`config.mk`:
```
export PLATFORM = ihp-sg13g2
export DESIGN_NAME = sev_seg_sched_flat
export DESIGN_NICKNAME = d
export VERILOG_FILES = /design/src/rtl/sev_seg_sched_if.sv /design/src/rtl/sev_seg_sched.sv /design/src/flat_wrapper.sv
export SDC_FILE = /design/constraint.sdc
export NUM_CORES = 1
export LEC_CHECK = 0
export BUFFER_PORTS_ARGS = -buffer_cell sg13g2_buf_2
export CAP_MARGIN = 15
export CORE_UTILIZATION = 57
export DETAILED_ROUTE_END_ITERATION = 8
export GPL_ROUTABILITY_DRIVEN = 0
export HOLD_SLACK_MARGIN = 0.06
export MAX_ROUTING_LAYER = Metal4
export PLACE_DENSITY = 0.77
export SYNTH_ARGS = -nofsm -noshare
export SYNTH_HDL_FRONTEND = slang
export SYNTH_SLANG_ARGS = --single-unit
```
`constraint.sdc`:
```
create_clock -name clk -period 1.7 [get_ports clk]
set_clock_uncertainty 0.1 [all_clocks]
set_input_delay 0.34 -clock clk [delete_from_list [all_inputs] [get_ports clk]]
set_output_delay 0.34 -clock clk [all_outputs]
set_load 0.05 [all_outputs]
```
`src/rtl/sev_seg_sched_if.sv`:
```
// Requester bus for the seven-segment display scheduler.
// Requester A is a priority byte stream with a valid/ready handshake.
// Requester B is a 32-bit background value with a sample strobe and no backpressure.
// The master modport is the requester side; the slave modport is the scheduler side.
interface sev_seg_sched_if;
   logic        a_valid;
   logic [7:0]  a_data;
   logic        a_ready;
   logic        b_valid;
   logic [31:0] b_data;

   modport master (
      output a_valid,
      output a_data,
      output b_valid,
      output b_data,
      input  a_ready
   );

   modport slave (
      input  a_valid,
      input  a_data,
      input  b_valid,
      input  b_data,
      output a_ready
   );
endinterface

```
`src/rtl/sev_seg_sched.sv`:
```
// sev_seg_sched: shares the 8-digit seven-segment display between two requesters.
// An accepted A byte pre-empts the display for HOLD_CYCLES cycles, and each new
// A byte restarts that window. When the window ends, the display shows the last
// B value if one has ever been latched. Otherwise the display goes dark.
// Optional feature: define SEV_SEG_SCHED_LZB_EN to blank leading zeros on the B page.
module sev_seg_sched #(
   parameter int HOLD_CYCLES = 200_000_000
) (
   input  logic                clk,
   input  logic                resetn,
   input  logic                freeze,
   sev_seg_sched_if.slave      bus,
   output logic [31:0]         digits,
   output logic [7:0]          blank,
   output logic [1:0]          src_sel
);

   localparam int CNT_W = $clog2(HOLD_CYCLES + 1);

   // The encoding doubles as src_sel, so the select output is the state itself.
   typedef enum logic [1:0] {
      IDLE   = 2'b00,
      SHOW_B = 2'b01,
      SHOW_A = 2'b10
   } state_t;

   state_t            state_q, state_d;
   logic [31:0]       a_hist_q, a_hist_d;
   logic [2:0]        a_cnt_q, a_cnt_d;
   logic [31:0]       b_lat_q, b_lat_d;
   logic              b_seen_q, b_seen_d;
   logic [CNT_W-1:0]  timer_q, timer_d;
   logic [31:0]       digits_q, digits_d;
   logic [7:0]        blank_q, blank_d;
   logic [1:0]        src_sel_q, src_sel_d;

   logic              a_acc;
   logic              b_acc;

`ifdef SEV_SEG_SCHED_LZB_EN
   logic              lz_run;
`endif

   assign bus.a_ready = ~freeze;
   assign a_acc       = bus.a_valid & ~freeze;
   assign b_acc       = bus.b_valid & ~freeze;

   // Latch the requester data, pick the next page, and run the A hold timer.
   always_comb begin
      a_hist_d = a_hist_q;
      a_cnt_d  = a_cnt_q;
      b_lat_d  = b_lat_q;
      b_seen_d = b_seen_q;
      timer_d  = timer_q;
      state_d  = state_q;

      if (a_acc) begin
         a_hist_d = {a_hist_q[23:0], bus.a_data};
         if (a_cnt_q < 3'd4) begin
            a_cnt_d = a_cnt_q + 3'd1;
         end
      end

      if (b_acc) begin
         b_lat_d  = bus.b_data;
         b_seen_d = 1'b1;
      end

      if (a_acc) begin
         timer_d = CNT_W'(HOLD_CYCLES - 1);
         state_d = SHOW_A;
      end else begin
         case (state_q)
            IDLE: begin
               if (b_acc) begin
                  state_d = SHOW_B;
               end
            end
            SHOW_B: begin
               state_d = SHOW_B;
            end
            SHOW_A: begin
               if (!freeze) begin
                  if (timer_q == '0) begin
                     state_d = (b_seen_q | b_acc) ? SHOW_B : IDLE;
                  end else begin
                     timer_d = timer_q - 1'b1;
                  end
               end
            end
            default: begin
               state_d = IDLE;
            end
         endcase
      end
   end

   // Map the next page onto the digit and blank outputs, so they are registered
   // alongside the state that selects them.
   always_comb begin
      digits_d  = '0;
      blank_d   = 8'hFF;
      src_sel_d = state_d;
`ifdef SEV_SEG_SCHED_LZB_EN
      lz_run    = 1'b1;
`endif
      case (state_d)
         SHOW_A: begin
            digits_d = a_hist_d;
            for (int k = 0; k < 4; k++) begin
               blank_d[2*k +: 2] = (3'(k) >= a_cnt_d) ? 2'b11 : 2'b00;
            end
         end
         SHOW_B: begin
            digits_d = b_lat_d;
            blank_d  = 8'h00;
`ifdef SEV_SEG_SCHED_LZB_EN
            for (int i = 7; i >= 1; i--) begin
               if (lz_run && (b_lat_d[4*i +: 4] == 4'h0)) begin
                  blank_d[i] = 1'b1;
               end else begin
                  lz_run = 1'b0;
               end
            end
`endif
         end
         default: begin
            digits_d = '0;
            blank_d  = 8'hFF;
         end
      endcase
   end

   // State and output registers, with a synchronous active-low reset.
   always_ff @(posedge clk) begin
      if (!resetn) begin
         state_q   <= IDLE;
         a_hist_q  <= '0;
         a_cnt_q   <= '0;
         b_lat_q   <= '0;
         b_seen_q  <= 1'b0;
         timer_q   <= '0;
         digits_q  <= '0;
         blank_q   <= 8'hFF;
         src_sel_q <= 2'b00;
      end else begin
         state_q   <= state_d;
         a_hist_q  <= a_hist_d;
         a_cnt_q   <= a_cnt_d;
         b_lat_q   <= b_lat_d;
         b_seen_q  <= b_seen_d;
         timer_q   <= timer_d;
         digits_q  <= digits_d;
         blank_q   <= blank_d;
         src_sel_q <= src_sel_d;
      end
   end

   assign digits  = digits_q;
   assign blank   = blank_q;
   assign src_sel = src_sel_q;

endmodule

```
`src/flat_wrapper.sv`:
```
// flat-port wrapper written by rule: the top's interface ports become plain ports
module sev_seg_sched_flat 
#(
   parameter int HOLD_CYCLES = 200_000_000
)
  (clk, resetn, freeze, digits, blank, src_sel, bus_a_valid, bus_a_data, bus_b_valid, bus_b_data, bus_a_ready);
  sev_seg_sched_if bus_i ();
  input  logic clk;
  input  logic resetn;
  input  logic freeze;
  output logic [31:0] digits;
  output logic [7:0] blank;
  output logic [1:0] src_sel;
  input wire logic [$bits(bus_i.a_valid)-1:0] bus_a_valid;
  input wire logic [$bits(bus_i.a_data)-1:0] bus_a_data;
  input wire logic [$bits(bus_i.b_valid)-1:0] bus_b_valid;
  input wire logic [$bits(bus_i.b_data)-1:0] bus_b_data;
  output wire logic [$bits(bus_i.a_ready)-1:0] bus_a_ready;
  assign bus_i.a_valid = bus_a_valid;
  assign bus_i.a_data = bus_a_data;
  assign bus_i.b_valid = bus_b_valid;
  assign bus_i.b_data = bus_b_data;
  assign bus_a_ready = bus_i.a_ready;
  sev_seg_sched #(.HOLD_CYCLES(HOLD_CYCLES)) u_core (.clk(clk), .resetn(resetn), .freeze(freeze), .bus(bus_i), .digits(digits), .blank(blank), .src_sel(src_sel));
endmodule
```
# [Word level (Yosys, flattened, before mapping)]
# Cells that the tools add are included.
[op_classes] eq_ne=6 order_cmp=5 muxes=20 bitwise=6 n_reduce_logical=6 add_sub_neg=2
[ops] cell="2-to-1 mux 28 bit" count=4
[ops] cell="2-to-1 mux 32 bit" count=2
[ops] cell="case mux 32 bit (2 select lines)" count=1
[ops] cell="logical NOT 28 bit" count=1
[ops] cell="subtractor 28 x 1 -> 28 bit, second input constant" count=1
[ops] cell="2-to-1 mux 2 bit" count=8
[ops] cell="case mux 8 bit (2 select lines)" count=1
[ops] cell=">= comparator 1 x 3 -> 1 bit, first input constant" count=2
[ops] cell=">= comparator 2 x 3 -> 1 bit, first input constant" count=2
[ops] cell="2-to-1 mux 3 bit" count=2
[ops] cell="case mux 2 bit (3 select lines)" count=1
[ops] cell="AND reduction 3 bit" count=2
[ops] cell="== test 2 x 1 -> 1 bit, second input constant" count=2
[ops] cell="== test 2 bit, second input constant" count=2
[ops] cell="inequality test 2 x 1 -> 1 bit, second input constant" count=2
[ops] cell="adder 3 x 1 -> 3 bit, second input constant" count=1
[ops] cell="< comparator 3 bit, second input constant" count=1
[ops] cell="NOT 1 bit" count=3
[ops] cell="bitwise AND 1 bit" count=2
[ops] cell="logical NOT 2 bit" count=1
[ops] cell="nonzero test 2 bit" count=1
[ops] cell="OR reduction 2 bit" count=1
[ops] cell="2-to-1 mux 1 bit" count=1
[ops] cell="bitwise OR 1 bit" count=1
[totals] ff_bits=138 in_bits=45

# [Depth between registers and ports, before layout]
# Gate-level depths: netlist (run 1).
[depth] depth_word=10 mapped_depth=9

# [Least setup slack after synthesis (run 1)]
# Ideal clock, no wire load.
[synth_timing] path_kind="input port to flip-flop" start="input freeze" end="register u_core.timer_q[15]" cell_stages=6 slack_ps=61 setup_time_ps=138 t_required_ps=1462 arrival_time_ps=1401 path_cell_list="buf_2 > inv_1 > nand2_1 > nor4_1 > a221oi_1 > a221oi_1"
[synth_via] elab_chain_len=4
[synth_rtl] element="from (decl)" line_no="flat_wrapper.sv:10" rtl="input logic freeze;"
[synth_rtl] element="NOT 1 bit *"
[synth_rtl] element="net bus_a_ready" line_no="flat_wrapper.sv:18" rtl="output wire logic [$bits(bus_i.a_ready)-1:0] bus_a_ready;"
[synth_rtl] element="bitwise AND 1 bit *" line_no="sev_seg_sched.sv:45" rtl="assign a_acc = bus.a_valid & ~freeze;"
[synth_rtl] element="inequality test 2 x 1 -> 1 bit (no line) or nonzero test 2 bit (tied branches)"
[synth_rtl] element="AND reduction 3 bit (no line)"
[synth_rtl] element="to (signal assigned)" line_no="sev_seg_sched.sv:152" rtl="timer_q <= timer_d;"
[synth_rtl] element="to (decl)" line_no="sev_seg_sched.sv:32" rtl="logic [CNT_W-1:0] timer_q, timer_d;"
# Mark *: on every way through the listed nets, which the timed path passes. The rest lies on a longest branch.
# A chain may end at the register's enable or synchronous reset.

# [Final worst setup path (run 1)]
[layout_timing] start="register u_core.timer_q[15]" end="register u_core.blank_q[6] (netlist: u_core.blank[6])"
[layout_via] elab_chain_len=7
[layout_rtl] element="logical NOT 28 bit *" line_no="sev_seg_sched.sv:84" rtl="if (timer_q == '0) begin"
[layout_rtl] element="2-to-1 mux 2 bit *" line_no="sev_seg_sched.sv:84"
[layout_rtl] element="2-to-1 mux 2 bit *" line_no="sev_seg_sched.sv:83" rtl="if (!freeze) begin"
[layout_rtl] element="case mux 2 bit (3 select lines) *" line_no="sev_seg_sched.sv:73" rtl="case (state_q)"
[layout_rtl] element="2-to-1 mux 2 bit *" line_no="sev_seg_sched.sv:69" rtl="if (a_acc) begin"
[layout_rtl] element="== test 2 x 1 -> 1 bit or == test 2 bit (tied branches)" line_no="sev_seg_sched.sv:107" rtl="case (state_d)"
[layout_rtl] element="case mux 8 bit (2 select lines) *" line_no="sev_seg_sched.sv:107"
[layout_rtl] element="to (signal assigned)" line_no="sev_seg_sched.sv:154" rtl="blank_q <= blank_d;"
[layout_rtl] element="to (decl)" line_no="sev_seg_sched.sv:34" rtl="logic [7:0] blank_q, blank_d;"
# Mark *: on every way between the ends. The rest lies on a longest branch, timed or not.

==> results of run 1 <==
==> state kept, by name, indices dropped and copies added (netlist names) <==
| name | count |
|---|---|
| u_core.b_seen_q | 1 |
| u_core.timer_q | 28 |
| u_core.digits | 32 |
| u_core.a_hist_q | 32 |
| u_core.a_cnt_q | 3 |
| u_core.b_lat_q | 32 |
| u_core.state_q | 2 |
| u_core.blank | 4 |
==> metal layers <==
| metal | GRT usage, % | vias up |
|---|---|---|
| Metal1 | - | 2782 |
| Metal2 | 25.2 | 2396 |
| Metal3 | 14.7 | 186 |
| Metal4 | 0.0867 | 0 |
| Metal5 | - | - |
==> cell type report <==
cell class	count	area, um^2	share of cell area (%)
flip-flops and latches	134	6570	42.9
clock inverters	6	32.7	0.213
repair buffers	191	1760	11.5
inverters	38	207	1.35
tie cells	134	973	6.35
clock buffers	49	1500	9.82
multi-input cells	407	4270	27.9
==> cells by family (layout without fill, tap and decap cells) <==
logic type	count (synthesis)	after routing	synth area share [%]
mux	33	33	5.22
buf+inv	92	284	6.21
other cells	1	134	0.0632
flops	134	134	57.2
simple gates	212	212	16.5
compound gates	155	155	13.9
xor+xnor	7	7	0.885
==> stage by stage <==
step | area, um^2 | util [%] | TNS, ns | hold slack (ns) | power, uW
finish | 15300 | 77.3 | 0 | 0.0724 | 9080
CTS | 15100 | 76.3 | 0 | 0.0606 | 9060
global route | 15300 | 77.3 | -0.00468 | 0.0603 | 9320
floorplan | 12400 | - | 0 | 0.185 | 4920
global placement | 13500 | 68.4 | 0 | 0.201 | 5100
detailed placement | 13500 | 68.4 | 0 | 0.205 | 5120
==> path summary, 6_finish.rpt <==
path	from	endpoint	slack, ns	cells after the start
max	u_core.timer_q[15]$_SDFFE_PN0P_	u_core.blank[6]$_SDFF_PN1_	0.09	8
min	bus_b_data[7]	u_core.b_lat_q[7]$_SDFF_PN0_	0.07	3
max reg2reg	u_core.timer_q[15]$_SDFFE_PN0P_	u_core.blank[6]$_SDFF_PN1_	0.09	8
min reg2reg	u_core.b_lat_q[26]$_SDFF_PN0_	u_core.b_lat_q[26]$_SDFF_PN0_	0.21	2
==> placed cells by master, fill, tap and decap left out, types with 4 or more instances in the layout <==
cell type	count
sg13g2_nor4_1	4
sg13g2_a221oi_1	12
sg13g2_nand3b_1	4
sg13g2_xor2_1	5
sg13g2_and2_1	4
sg13g2_nor2_1	19
sg13g2_o21ai_1	22
sg13g2_buf_2	98
sg13g2_or2_1	11
sg13g2_buf_8	41
sg13g2_nor3_1	15
sg13g2_or3_1	4
sg13g2_tiehi	134
sg13g2_mux2_1	33
sg13g2_buf_16	16
sg13g2_buf_1	77
sg13g2_a21o_1	33
sg13g2_and4_1	5
sg13g2_nor2b_1	5
sg13g2_nand2_1	76
sg13g2_dfrbpq_1	133
sg13g2_buf_4	5
sg13g2_inv_1	44
sg13g2_nor4_2	8
sg13g2_nand3_1	6
sg13g2_a21oi_1	87
sg13g2_nand4_1	5
sg13g2_nand2b_1	36
==> power breakdown <==
group | switching, uW | internal (uW) | total [uW]
Sequential | 51.1 | 4420 | 4470
Combinational | 401 | 271 | 672
Clock | 1150 | 2790 | 3940
Total | 1600 | 7480 | 9080
==> critical path, stage by stage, from the launching register on <==
cell	delay, ns
sg13g2_dfrbpq_1	0.20
sg13g2_nor2_1	0.19
sg13g2_nand4_1	0.15
sg13g2_buf_1	0.16
sg13g2_o21ai_1	0.18
sg13g2_buf_4	0.17
sg13g2_nand4_1	0.16
sg13g2_buf_2	0.14
sg13g2_nand3b_1	0.06
==> what timing repair did <==
action,CTS,global route
setup endpoints to repair,1,33
hold buffers,1,2
resized for setup,1,13
setup buffers,0,11
hold endpoints to repair,1,2
pin swaps,0,7
==> impl_results.rst, run 1 <==
.. list-table::
   :header-rows: 1

   * - Metric
     - Value
   * - Number of maximum-capacitance constraint violations
     - 0
   * - Routed wl Metal3
     - about 9600 um
   * - Layout overhead on the synthesized area
     - 33.4%
   * - Post-DP HPWL
     - between 15,000 and 20,000 um
   * - Total leakage power
     - 0.397 uW
   * - Die boundary height
     - 177 um
   * - Setup violations, final
     - 0
   * - Sum of routed wire segments on Metal2
     - roughly 12,000 um
   * - Pins over their fanout limit
     - 1
   * - Width of the die
     - 177 um
   * - Synth area leaders
     - sg13g2_dfrbpq_1 57%, sg13g2_a21oi_1 6.9%, sg13g2_mux2_1 5.2%, sg13g2_nand2_1 4.8%, sg13g2_a21o_1 3.7%
   * - Number of placed cells counting well taps
     - around 900
   * - Worst hold-check path type
     - input pin to register
   * - Max Used Layer
     - Metal4
   * - Via count of the first global-routing pass
     - approximately 5,400
   * - Number of synthesized register bits
     - 134
   * - Initial DRT Pass Iterations
     - 5
   * - Insertion delay of the later-clocked pin in the worst-skew pair
     - 0.36 ns
   * - CP Data Required Time
     - between 1.5 and 2 ns
   * - Cell type with the highest aggregate area in the netlist
     - sg13g2_dfrbpq_1
   * - Combined area of all synthesized cells
     - ~0.011 mm^2
   * - Worst relative slew slack
     - approximately 91%
   * - Library cell with the highest instance count after synthesis
     - sg13g2_dfrbpq_1
   * - Run status
     - complete, but fails checks
   * - Total power density per cell area
     - approximately 600 mW/mm^2
   * - Final critical-path required period
     - ~1.6 ns
   * - Type of the worst setup path
     - register to register
   * - Overall Global Routing Usage
     - around 13%
   * - Top cell type's share of synthesized area
     - a little under three fifths
   * - Antenna violation net count after detailed routing
     - 0
   * - Number of instances in the synthesized netlist
     - approximately 630
   * - Nets
     - around 1,000
   * - H-tree levels
     - 5
   * - Starting density of the core
     - between 50% and 60%
   * - Setup WS post-layout
     - 0.0868 ns
   * - Setup slack after placement
     - between 0.03 and 0.04 ns
   * - Filler cell count in the final layout
     - between 700 and 800
   * - Pins Over Slew Limit
     - 0
   * - Share of layout cells above drive strength 1
     - 18.1%
   * - Avg WL per Cell
     - roughly 23 um
   * - Total number of vias
     - 5,364
   * - DRC errors left
     - 0
   * - Overall routed net length
     - 22,400 um
   * - Finished Layout Cells
     - between 900 and 1,000
   * - Number of hold violations in the final report
     - 0
   * - Sequential fraction of the synthesis area
     - between 50% and 60%
   * - Overall die area
     - ~0.031 mm^2
   * - CTS Sinks
     - roughly 130
   * - Vias per std cell
     - between 5 and 6
   * - Startpoint type of the worst setup path
     - register
   * - Wire length of the first global-routing pass
     - approximately 35,000 um
   * - Well-tap cell count
     - 0
   * - TritonCTS clock tree
     - built
   * - Top Ports
     - a little under 90
   * - Arrival time of the worst setup path
     - between 1.5 and 2 ns
   * - Port Buf Inserts
     - 87
   * - Commonest cells in the netlist
     - 134 x sg13g2_dfrbpq_1, 87 x sg13g2_a21oi_1, 76 x sg13g2_nand2_1
   * - Yosys synthesis warning count
     - 1
   * - Buffer levels on the longest clock path
     - 3
   * - Cell Rows
     - 37
   * - Average instance area after synthesis
     - 18.1 um^2
   * - Main synth FF type
     - sg13g2_dfrbpq_1
   * - Core Box Area
     - slightly below 0.02 mm^2
   * - Number of antenna repair diodes
     - 0
   * - Final critical-path share of the clock period
     - between 90% and 100%
   * - Metal4 routed WL
     - 842 um
   * - Antenna violations before repair
     - 0
   * - Maximum number of pins on one net before global-route repair
     - 17
   * - Violations in the final reports
     - fanout limit
   * - Maximum resistive drop on vdd
     - around 8 mV
   * - Number of library cell types mapped by synthesis
     - 33
   * - Fmax
     - between 600 and 700 MHz
   * - Actual slew at the worst max-slew pin
     - 0.234 ns
   * - Clock-pin slew on the worst setup and hold paths
     - 0.02 ns
   * - Count of routing violations after the opening detailed-route iteration
     - 274
   * - TritonCTS Buffers
     - approximately 50
   * - Remaining global-route overflow
     - 0
   * - CTS root buffer
     - sg13g2_buf_8
   * - Sort of element at the end of the critical path
     - register
   * - Critical-path maximum fanout
     - 7
Note: power is estimated with default switching activity, not from simulation.
==> run 2, diff against run 1 <==
--- a/config.mk
+++ b/config.mk
@@ -5,14 +5,16 @@
 export SDC_FILE = /design/constraint.sdc
 export NUM_CORES = 1
 export LEC_CHECK = 0
+export ABC_AREA = 1
 export BUFFER_PORTS_ARGS = -buffer_cell sg13g2_buf_2
 export CAP_MARGIN = 15
-export CORE_UTILIZATION = 57
+export CORE_UTILIZATION = 58
 export DETAILED_ROUTE_END_ITERATION = 8
 export GPL_ROUTABILITY_DRIVEN = 0
 export HOLD_SLACK_MARGIN = 0.06
 export MAX_ROUTING_LAYER = Metal4
-export PLACE_DENSITY = 0.77
+export PLACE_DENSITY = 0.78
+export RECOVER_POWER = 100
 export SYNTH_ARGS = -nofsm -noshare
 export SYNTH_HDL_FRONTEND = slang
 export SYNTH_SLANG_ARGS = --single-unit
==> run 2 against run 1 <==
Effect of this change: the run still ends with fanout limit unresolved; total power is 0.53% higher; sequential cell count stayed put; routed wire length is 3.6% higher; die area is 0.64% lower; area after synthesis is 0.93% higher; worst hold slack better by 0.037 ns.
==> impl_results.rst, run 2 <==
.. list-table::
   :header-rows: 1

   * - Metric
     - Value
   * - Total power density per cell area
     - 595 mW/mm^2 (was 593 mW/mm^2)
   * - Post-DP HPWL
     - 17,200 um (was 16,300 um)
   * - Fmax
     - 616 MHz (was 620 MHz)
   * - Startpoint of the lowest-slack register-to-register path
     - u_core.timer_q[0]$_SDFFE_PN0P_ (was u_core.timer_q[15]$_SDFFE_PN0P_)
   * - Pins Over Slew Limit
     - 0 (unchanged)
   * - Number of maximum-capacitance constraint violations
     - 0 (unchanged)
   * - Number of synthesized register bits
     - 134 (unchanged)
   * - Buffer levels on the longest clock path
     - 3 (unchanged)
   * - H-tree levels
     - 5 (unchanged)
   * - Start point of the critical path
     - u_core.timer_q[0]$_SDFFE_PN0P_ (was u_core.timer_q[15]$_SDFFE_PN0P_)
   * - Port Buf Inserts
     - 87 (unchanged)
   * - Violations in the final reports
     - fanout limit (unchanged)
   * - R2r endpoint
     - u_core.digits[3]$_SDFF_PN0_ (was u_core.blank[6]$_SDFF_PN1_)
   * - Reg2reg path depth
     - 12 (was 8)
   * - Starting density of the core
     - 58.9% (was 57.9%)
   * - Number of instances in the synthesized netlist
     - 705 (was 634)
   * - CTS Sinks
     - 134 (unchanged)
   * - Setup crit end
     - u_core.digits[3]$_SDFF_PN0_ (was u_core.blank[6]$_SDFF_PN1_)
   * - Sum of routed wire segments on Metal2
     - 13,000 um (was 12,000 um)
   * - Startpoint type of the worst setup path
     - register (unchanged)
   * - Layout overhead on the synthesized area
     - 32.5% (was 33.4%)
   * - Type of the worst setup path
     - register to register (unchanged)
   * - Insertion delay of the later-clocked pin in the worst-skew pair
     - 0.36 ns (about the same)
   * - Flip-flop and latch area
     - 0.00656 mm^2 (was 0.00657 mm^2)
   * - Critical path buffers and inverters
     - 3 (unchanged)
   * - Worst hold-check path type
     - input pin to register (unchanged)
   * - CP Data Required Time
     - 1.85 ns (was 1.83 ns)
   * - Share of layout cells above drive strength 1
     - 12.8% (was 18.1%)
   * - R2R setup slack
     - 0.08 ns (was 0.09 ns)
   * - Pins over their fanout limit
     - 1 (unchanged)
   * - Initial DRT Pass Iterations
     - 4 (was 5)
   * - Worst relative slew slack
     - 88.5% (was 90.7%)
   * - Sequential fraction of the synthesis area
     - 56.7% (was 57.2%)
   * - Critical-path maximum fanout
     - 7 (unchanged)
   * - DRC errors left
     - 0 (unchanged)
   * - Well-tap cell count
     - 0 (unchanged)
   * - Run status
     - complete, but fails checks (unchanged)
   * - Clock-pin slew on the worst setup and hold paths
     - 0.03 ns (was 0.02 ns)
   * - Wire length of the first global-routing pass
     - 37,300 um (was 35,200 um)
   * - Arrival time of the worst setup path
     - 1.77 ns (was 1.75 ns)
   * - Number of antenna repair diodes
     - 0 (unchanged)
   * - Number of library cell types mapped by synthesis
     - 27 (was 33)
   * - Delay of the slowest cell on the worst path
     - 0.20 ns (about the same)
   * - Worst path slowest cell
     - sg13g2_dfrbpq_1 (unchanged)
   * - Area of the multi-input gates
     - 0.00432 mm^2 (was 0.00427 mm^2)
   * - Setup violations, final
     - 0 (unchanged)
   * - Filler cell count in the final layout
     - 837 (was 791)
   * - Cell Rows
     - 37 (unchanged)
   * - Final Power
     - 9130 uW (was 9080 uW)
   * - Routed wl Metal3
     - 9360 um (was 9570 um)
   * - Total leakage power
     - 0.377 uW (was 0.397 uW)
   * - Antenna violation net count after detailed routing
     - 0 (unchanged)
   * - Crit-path leading delay family
     - simple AND/OR/NAND/NOR gates (unchanged)
   * - Crit. path cell count
     - 12 (was 8)
   * - Most frequent cells in the layout
     - 143 x sg13g2_nor2_1, 134 x sg13g2_dfrbpq_1, 134 x sg13g2_tiehi (was 134 x sg13g2_tiehi, 133 x sg13g2_dfrbpq_1, 98 x sg13g2_buf_2)
   * - Commonest cells in the netlist
     - 146 x sg13g2_nor2_1, 134 x sg13g2_dfrbpq_1, 85 x sg13g2_a21oi_1 (was 134 x sg13g2_dfrbpq_1, 87 x sg13g2_a21oi_1, 76 x sg13g2_nand2_1)
   * - Final critical-path required period
     - 1.62 ns (was 1.61 ns)
   * - Sort of element at the end of the critical path
     - register (unchanged)
   * - Number of placed cells counting well taps
     - 977 (was 890)
   * - Final critical-path share of the clock period
     - 95.4% (was 94.9%)
   * - Post-CTS Hold Fix Bufs
     - 0 (was 1)
   * - Vias per std cell
     - 5.27 (was 5.59)
   * - Setup slack after placement
     - -0.181 ns (was 0.0388 ns)
   * - Main synth FF type
     - sg13g2_dfrbpq_1 (unchanged)
   * - Finished Layout Cells
     - 1,042 (was 959)
   * - Count of routing violations after the opening detailed-route iteration
     - 332 (was 274)
   * - Combined area of all synthesized cells
     - 0.0116 mm^2 (was 0.0115 mm^2)
   * - Cell type with the highest aggregate area in the netlist
     - sg13g2_dfrbpq_1 (unchanged)
   * - Top cell type's share of synthesized area
     - 56.7% (was 57.2%)
   * - Setup WS post-layout
     - 0.0775 ns (was 0.0868 ns)
   * - Overall routed net length
     - 23,200 um (was 22,400 um)
   * - CTS root buffer
     - sg13g2_buf_8 (unchanged)
   * - Nets
     - 1,083 (was 1,000)
   * - Overall die area
     - 0.0311 mm^2 (was 0.0313 mm^2)
   * - Synth area leaders
     - sg13g2_dfrbpq_1 57%, sg13g2_nor2_1 9.1%, sg13g2_a21oi_1 6.7%, sg13g2_mux2_1 5.0%, sg13g2_nand2_1 3.4% (was sg13g2_dfrbpq_1 57%, sg13g2_a21oi_1 6.9%, sg13g2_mux2_1 5.2%, sg13g2_nand2_1 4.8%, sg13g2_a21o_1 3.7%)
   * - Avg WL per Cell
     - 22.3 um (was 23.4 um)
   * - Width of the die
     - 176 um (was 177 um)
   * - Maximum number of pins on one net before global-route repair
     - 17 (unchanged)
   * - Core Box Area
     - 0.0197 mm^2 (was 0.0198 mm^2)
   * - Total number of vias
     - 5,492 (was 5,364)
   * - Metal4 routed WL
     - 826 um (was 842 um)
   * - Library cell with the highest instance count after synthesis
     - sg13g2_nor2_1 (was sg13g2_dfrbpq_1)
   * - Die boundary height
     - 176 um (was 177 um)
   * - Overall Global Routing Usage
     - 14.5% (was 13.5%)
   * - TritonCTS Buffers
     - 49 (unchanged)
   * - TritonCTS clock tree
     - built (unchanged)
   * - Remaining global-route overflow
     - 0 (unchanged)
   * - Antenna violations before repair
     - 0 (unchanged)
   * - Most frequent standard cell in the layout excluding fill and tap cells
     - sg13g2_nor2_1 (was sg13g2_tiehi)
   * - Fin util
     - 78.0% (was 77.3%)
   * - Yosys synthesis warning count
     - 1 (unchanged)
   * - Average instance area after synthesis
     - 16.4 um^2 (was 18.1 um^2)
   * - Cell chain of the critical path
     - nor2_2 > nor2b_2 > nand3_1 > buf_4 > nor2b_2 > nand3_1 > nand2_2 > buf_8 > buf_1 > a21oi_1 > nor2_1 > nor2_1 (was nor2_1 > nand4_1 > buf_1 > o21ai_1 > buf_4 > nand4_1 > buf_2 > nand3b_1)
   * - Maximum resistive drop on vdd
     - 6.76 mV (was 7.81 mV)
   * - Top Ports
     - 88 (unchanged)
   * - Actual slew at the worst max-slew pin
     - 0.288 ns (was 0.234 ns)
   * - Number of hold violations in the final report
     - 0 (unchanged)
   * - Via count of the first global-routing pass
     - 5,702 (was 5,439)
## run 2: layer usage
metal   vias up  track usage [%]  share of wire, %
Metal1     2898                -                 -
Metal2     2444             28.1                56
Metal3      150             14.9                40
Metal4        0            0.219               3.6
Metal5        -                -                 0
## run 2: through the flow
step                      hold slack (ns)  TNS, ns  area, um^2
after global placement              0.189        0       13800
after global routing                0.110   -0.237       15300
final                               0.110        0       15300
after detailed placement            0.192    -1.79       13800
after CTS                           0.102        0       15400
after floorplan                     0.178        0       12500
## run 2: kinds of logic (layout without fill, tap and decap cells)
group	Yosys count	after routing	share of synthesized area, %
buf+inv	96	300	6.28
compound gates	126	126	9.93
flops	134	134	56.7
mux	32	32	5.01
xor+xnor	2	2	0.251
other cells	1	134	0.0627
simple gates	314	314	21.8
## run 2: worst min path at each step
stage	startpoint	end	cells after the start
after global routing	bus_a_data[7]	u_core.a_hist_q[7]$_SDFF_PN0_	3
after CTS	resetn	u_core.b_lat_q[30]$_SDFF_PN0_	2
after floorplan	u_core.b_seen_q$_SDFFE_PN0P_	u_core.b_seen_q$_SDFFE_PN0P_	2
after detailed placement	u_core.timer_q[26]$_SDFFE_PP0P_	u_core.timer_q[26]$_SDFFE_PP0P_	2
after global placement	u_core.timer_q[26]$_SDFFE_PP0P_	u_core.timer_q[26]$_SDFFE_PP0P_	2
final	bus_a_data[7]	u_core.a_hist_q[7]$_SDFF_PN0_	3
## run 2: worst register-to-register path: stages (launching register included)
cell,delay [ns]
sg13g2_dfrbpq_1,0.20
sg13g2_nor2_2,0.07
sg13g2_nor2b_2,0.16
sg13g2_nand3_1,0.13
sg13g2_buf_4,0.12
sg13g2_nor2b_2,0.07
sg13g2_nand3_1,0.10
sg13g2_nand2_2,0.07
sg13g2_buf_8,0.09
sg13g2_buf_1,0.12
sg13g2_a21oi_1,0.13
sg13g2_nor2_1,0.08
sg13g2_nor2_1,0.04
## run 2: timing repair
item | 4_1_cts | 5_1_grt
cloned | 0 | 0
setup buffers | 1 | 9
endpoints found under the setup margin | 22 | 39
gates resized for setup | 0 | 14
pin swaps | 1 | 5
## run 2: cell type report
cell class	instances	area share, %
sequential	134	42.8
clock buffer	49	9.80
tie	134	6.34
inverter	51	1.90
multi-input combinational	474	28.1
clock inverter	6	0.213
timing repair buffer	194	10.8
## run 2: report_power, final
| part | switching, uW | internal [uW] | total [uW] |
|---|---|---|---|
| Sequential | 38.9 | 4440 | 4480 |
| Clock | 1140 | 2790 | 3940 |
| Combinational | 440 | 271 | 710 |
==> run 3, diff against run 2 <==
--- a/config.mk
+++ b/config.mk
@@ -8,12 +8,12 @@
 export ABC_AREA = 1
 export BUFFER_PORTS_ARGS = -buffer_cell sg13g2_buf_2
 export CAP_MARGIN = 15
-export CORE_UTILIZATION = 58
+export CORE_UTILIZATION = 50
 export DETAILED_ROUTE_END_ITERATION = 8
 export GPL_ROUTABILITY_DRIVEN = 0
 export HOLD_SLACK_MARGIN = 0.06
 export MAX_ROUTING_LAYER = Metal4
-export PLACE_DENSITY = 0.78
+export PLACE_DENSITY = 0.68
 export RECOVER_POWER = 100
 export SYNTH_ARGS = -nofsm -noshare
 export SYNTH_HDL_FRONTEND = slang
==> run 3 against run 2 <==
Effect of this change: the run still ends with fanout limit unresolved; count of clock-buffer cells in the layout is the same; sequential power is essentially flat; cell area is 2.1% lower; total power decreased by 0.62%; worst setup slack gained 0.039 ns; non-clock buffer count down 30; global-route usage is 3.0 points lower; worst hold slack gained 0.015 ns; critical path depth is the same; core utilization fell by 11 points; highest routed layer unchanged.
==> impl_results.rst, run 3 (synthesized netlist as in run 2, its figures left out) <==
.. list-table::
   :header-rows: 1

   * - Metric
     - Value
   * - Final critical-path required period
     - 1.58 ns (was 1.62 ns)
   * - Count of routing violations after the opening detailed-route iteration
     - 219 (was 332)
   * - Total number of vias
     - 5,186 (was 5,492)
   * - Final critical-path share of the clock period
     - 93.1% (was 95.4%)
   * - Maximum number of pins on one net before global-route repair
     - 17 (unchanged)
   * - Startpoint type of the worst setup path
     - register (unchanged)
   * - DRC errors left
     - 0 (unchanged)
   * - Core Box Area
     - 0.0224 mm^2 (was 0.0197 mm^2)
   * - CTS Sinks
     - 134 (unchanged)
   * - Die boundary height
     - 187 um (was 176 um)
   * - Type of the worst setup path
     - register to register (unchanged)
   * - Cell area after placement
     - 0.0136 mm^2 (was 0.0138 mm^2)
   * - Initial DRT Pass Iterations
     - 4 (unchanged)
   * - Number of hold violations in the final report
     - 0 (unchanged)
   * - Post-CTS Hold Fix Bufs
     - 0 (unchanged)
   * - Vias per std cell
     - 5.12 (was 5.27)
   * - Most frequent standard cell in the layout excluding fill and tap cells
     - sg13g2_nor2_1 (unchanged)
   * - Cell chain of the critical path
     - nor2_2 > nor2b_2 > nand3_1 > buf_4 > nor3_2 > nand2_1 > nand2_1 > nor2_2 > nor2_2 > inv_8 > buf_1 > nor2_1 (was nor2_2 > nor2b_2 > nand3_1 > buf_4 > nor2b_2 > nand3_1 > nand2_2 > buf_8 > buf_1 > a21oi_1 > nor2_1 > nor2_1)
   * - Antenna violation net count after detailed routing
     - 0 (unchanged)
   * - Cell with the most instances on the worst path
     - sg13g2_nor2_2
   * - Run status
     - complete, but fails checks (unchanged)
   * - Pins over their fanout limit
     - 1 (unchanged)
   * - Avg WL per Cell
     - 20.8 um (was 22.3 um)
   * - Worst hold-check path type
     - input pin to register (unchanged)
   * - Overall die area
     - 0.0350 mm^2 (was 0.0311 mm^2)
   * - Number of placed cells counting well taps
     - 951 (was 977)
   * - Fmax
     - 632 MHz (was 616 MHz)
   * - Overall Global Routing Usage
     - 11.4% (was 14.5%)
   * - Share of layout cells above drive strength 1
     - 12.2% (was 12.8%)
   * - Worst relative slew slack
     - 88.3% (was 88.5%)
   * - TritonCTS Buffers
     - 49 (unchanged)
   * - Arrival time of the worst setup path
     - 1.72 ns (was 1.77 ns)
   * - Wire length of the first global-routing pass
     - 33,900 um (was 37,300 um)
   * - Number of maximum-capacitance constraint violations
     - 0 (unchanged)
   * - Number of antenna repair diodes
     - 0 (unchanged)
   * - Remaining global-route overflow
     - 0 (unchanged)
   * - Delay of the slowest cell on the worst path
     - 0.20 ns (about the same)
   * - Critical-path maximum fanout
     - 7 (unchanged)
   * - Setup violations, final
     - 0 (unchanged)
   * - Layout overhead on the synthesized area
     - 29.7% (was 32.5%)
   * - Buffer levels on the longest clock path
     - 3 (unchanged)
   * - Starting density of the core
     - 51.8% (was 58.9%)
   * - Total power density per cell area
     - 604 mW/mm^2 (was 595 mW/mm^2)
   * - Sort of element at the end of the critical path
     - register (unchanged)
   * - CP Data Required Time
     - 1.83 ns (was 1.85 ns)
   * - H-tree levels
     - 5 (unchanged)
   * - Insertion delay of the later-clocked pin in the worst-skew pair
     - 0.37 ns (was 0.36 ns)
   * - Clock-pin slew on the worst setup and hold paths
     - 0.03 ns (about the same)
   * - Setup WS post-layout
     - 0.117 ns (was 0.0775 ns)
   * - Top Ports
     - 88 (unchanged)
   * - Maximum resistive drop on vdd
     - 17.9 mV (was 6.76 mV)
   * - Antenna violations before repair
     - 0 (unchanged)
   * - Total leakage power
     - 0.551 uW (was 0.377 uW)
   * - Violations in the final reports
     - fanout limit (unchanged)
   * - Pins Over Slew Limit
     - 0 (unchanged)
   * - Most frequent cells in the layout
     - 145 x sg13g2_nor2_1, 134 x sg13g2_dfrbpq_1, 134 x sg13g2_tiehi (was 143 x sg13g2_nor2_1, 134 x sg13g2_dfrbpq_1, 134 x sg13g2_tiehi)
   * - Finished Layout Cells
     - 1,012 (was 1,042)
   * - CTS root buffer
     - sg13g2_buf_8 (unchanged)
   * - Via count of the first global-routing pass
     - 5,414 (was 5,702)
   * - Setup slack after placement
     - 0.0345 ns (was -0.181 ns)
   * - Nets
     - 1,053 (was 1,083)
   * - Well-tap cell count
     - 0 (unchanged)
   * - Overall routed net length
     - 21,000 um (was 23,200 um)
   * - Width of the die
     - 187 um (was 176 um)
   * - Port Buf Inserts
     - 87 (unchanged)
   * - Cell area after layout
     - 0.0150 mm^2 (was 0.0153 mm^2)
   * - Fin util
     - 67.2% (was 78.0%)
   * - Final Power
     - 9070 uW (was 9130 uW)
   * - Actual slew at the worst max-slew pin
     - 0.292 ns (was 0.288 ns)
   * - Cell Rows
     - 39 (was 37)
   * - Post-DP HPWL
     - 16,100 um (was 17,200 um)
   * - Worst path slowest cell
     - sg13g2_dfrbpq_1 (unchanged)
   * - TritonCTS clock tree
     - built (unchanged)
[run 3: cell count changes in the layout (fill, tap and decap cells not counted), sizes merged]
cell / delta
buf: -29
dlygate4sd2: -1
[run 3: per-stage QoR]
stage | hold slack, ns | TNS, ns
after floorplan | 0.178 | 0
after global placement | 0.190 | 0
after CTS | 0.105 | 0
after detailed placement | 0.198 | 0
after global routing | 0.109 | -0.0462
final | 0.125 | 0
[run 3: power by group]
group	switching (uW)	total [uW]	internal, uW
logic	410	656	246
registers	36.7	4480	4440
clock network	1140	3940	2790
[run 3: repair_timing]
item	CTS	global route
resized for setup	0	4
setup buffers	0	6
setup endpoints to repair	0	43
[run 3: path summary, 6_finish.rpt]
path / start / end / slack (ns) / cells past startpoint
worst max-delay path: u_core.timer_q[0]$_SDFFE_PN0P_ / u_core.digits[7]$_SDFF_PN0_ / 0.12 / 12
worst min-delay path: bus_a_data[1] / u_core.a_hist_q[1]$_SDFF_PN0_ / 0.12 / 3
worst max register to register: u_core.timer_q[0]$_SDFFE_PN0P_ / u_core.digits[7]$_SDFF_PN0_ / 0.12 / 12
worst min register to register: u_core.timer_q[17]$_SDFFE_PN0P_ / u_core.timer_q[17]$_SDFFE_PN0P_ / 0.20 / 2
[run 3: area by class of cell]
class / instances / area, um^2
Clock buffer: 49 / 1500
Timing Repair Buffer: 164 / 1360
Fill cell: 1110 / 7340
Tie cell: 134 / 973
Inverter: 51 / 292
Sequential cell: 134 / 6560
Multi-Input combinational cell: 474 / 4290
Clock inverter: 6 / 32.7
[run 3: worst max-delay path: cells and delay by family (launching register included)]
kind / cells / cell delay [ns]
DFF: 1 / 0.20
buffers and inverters: 3 / 0.28
and+or+nand+nor: 9 / 0.85
[run 3: metal layers]
| layer | routed length (um) | vias up | global-route usage [%] |
|---|---|---|---|
| Metal1 | - | 2834 | - |
| Metal2 | 11000 | 2231 | 20.4 |
| Metal3 | 9520 | 121 | 13.3 |
| Metal4 | 487 | 0 | 0.0126 |
| Metal5 | 0 | - | - |
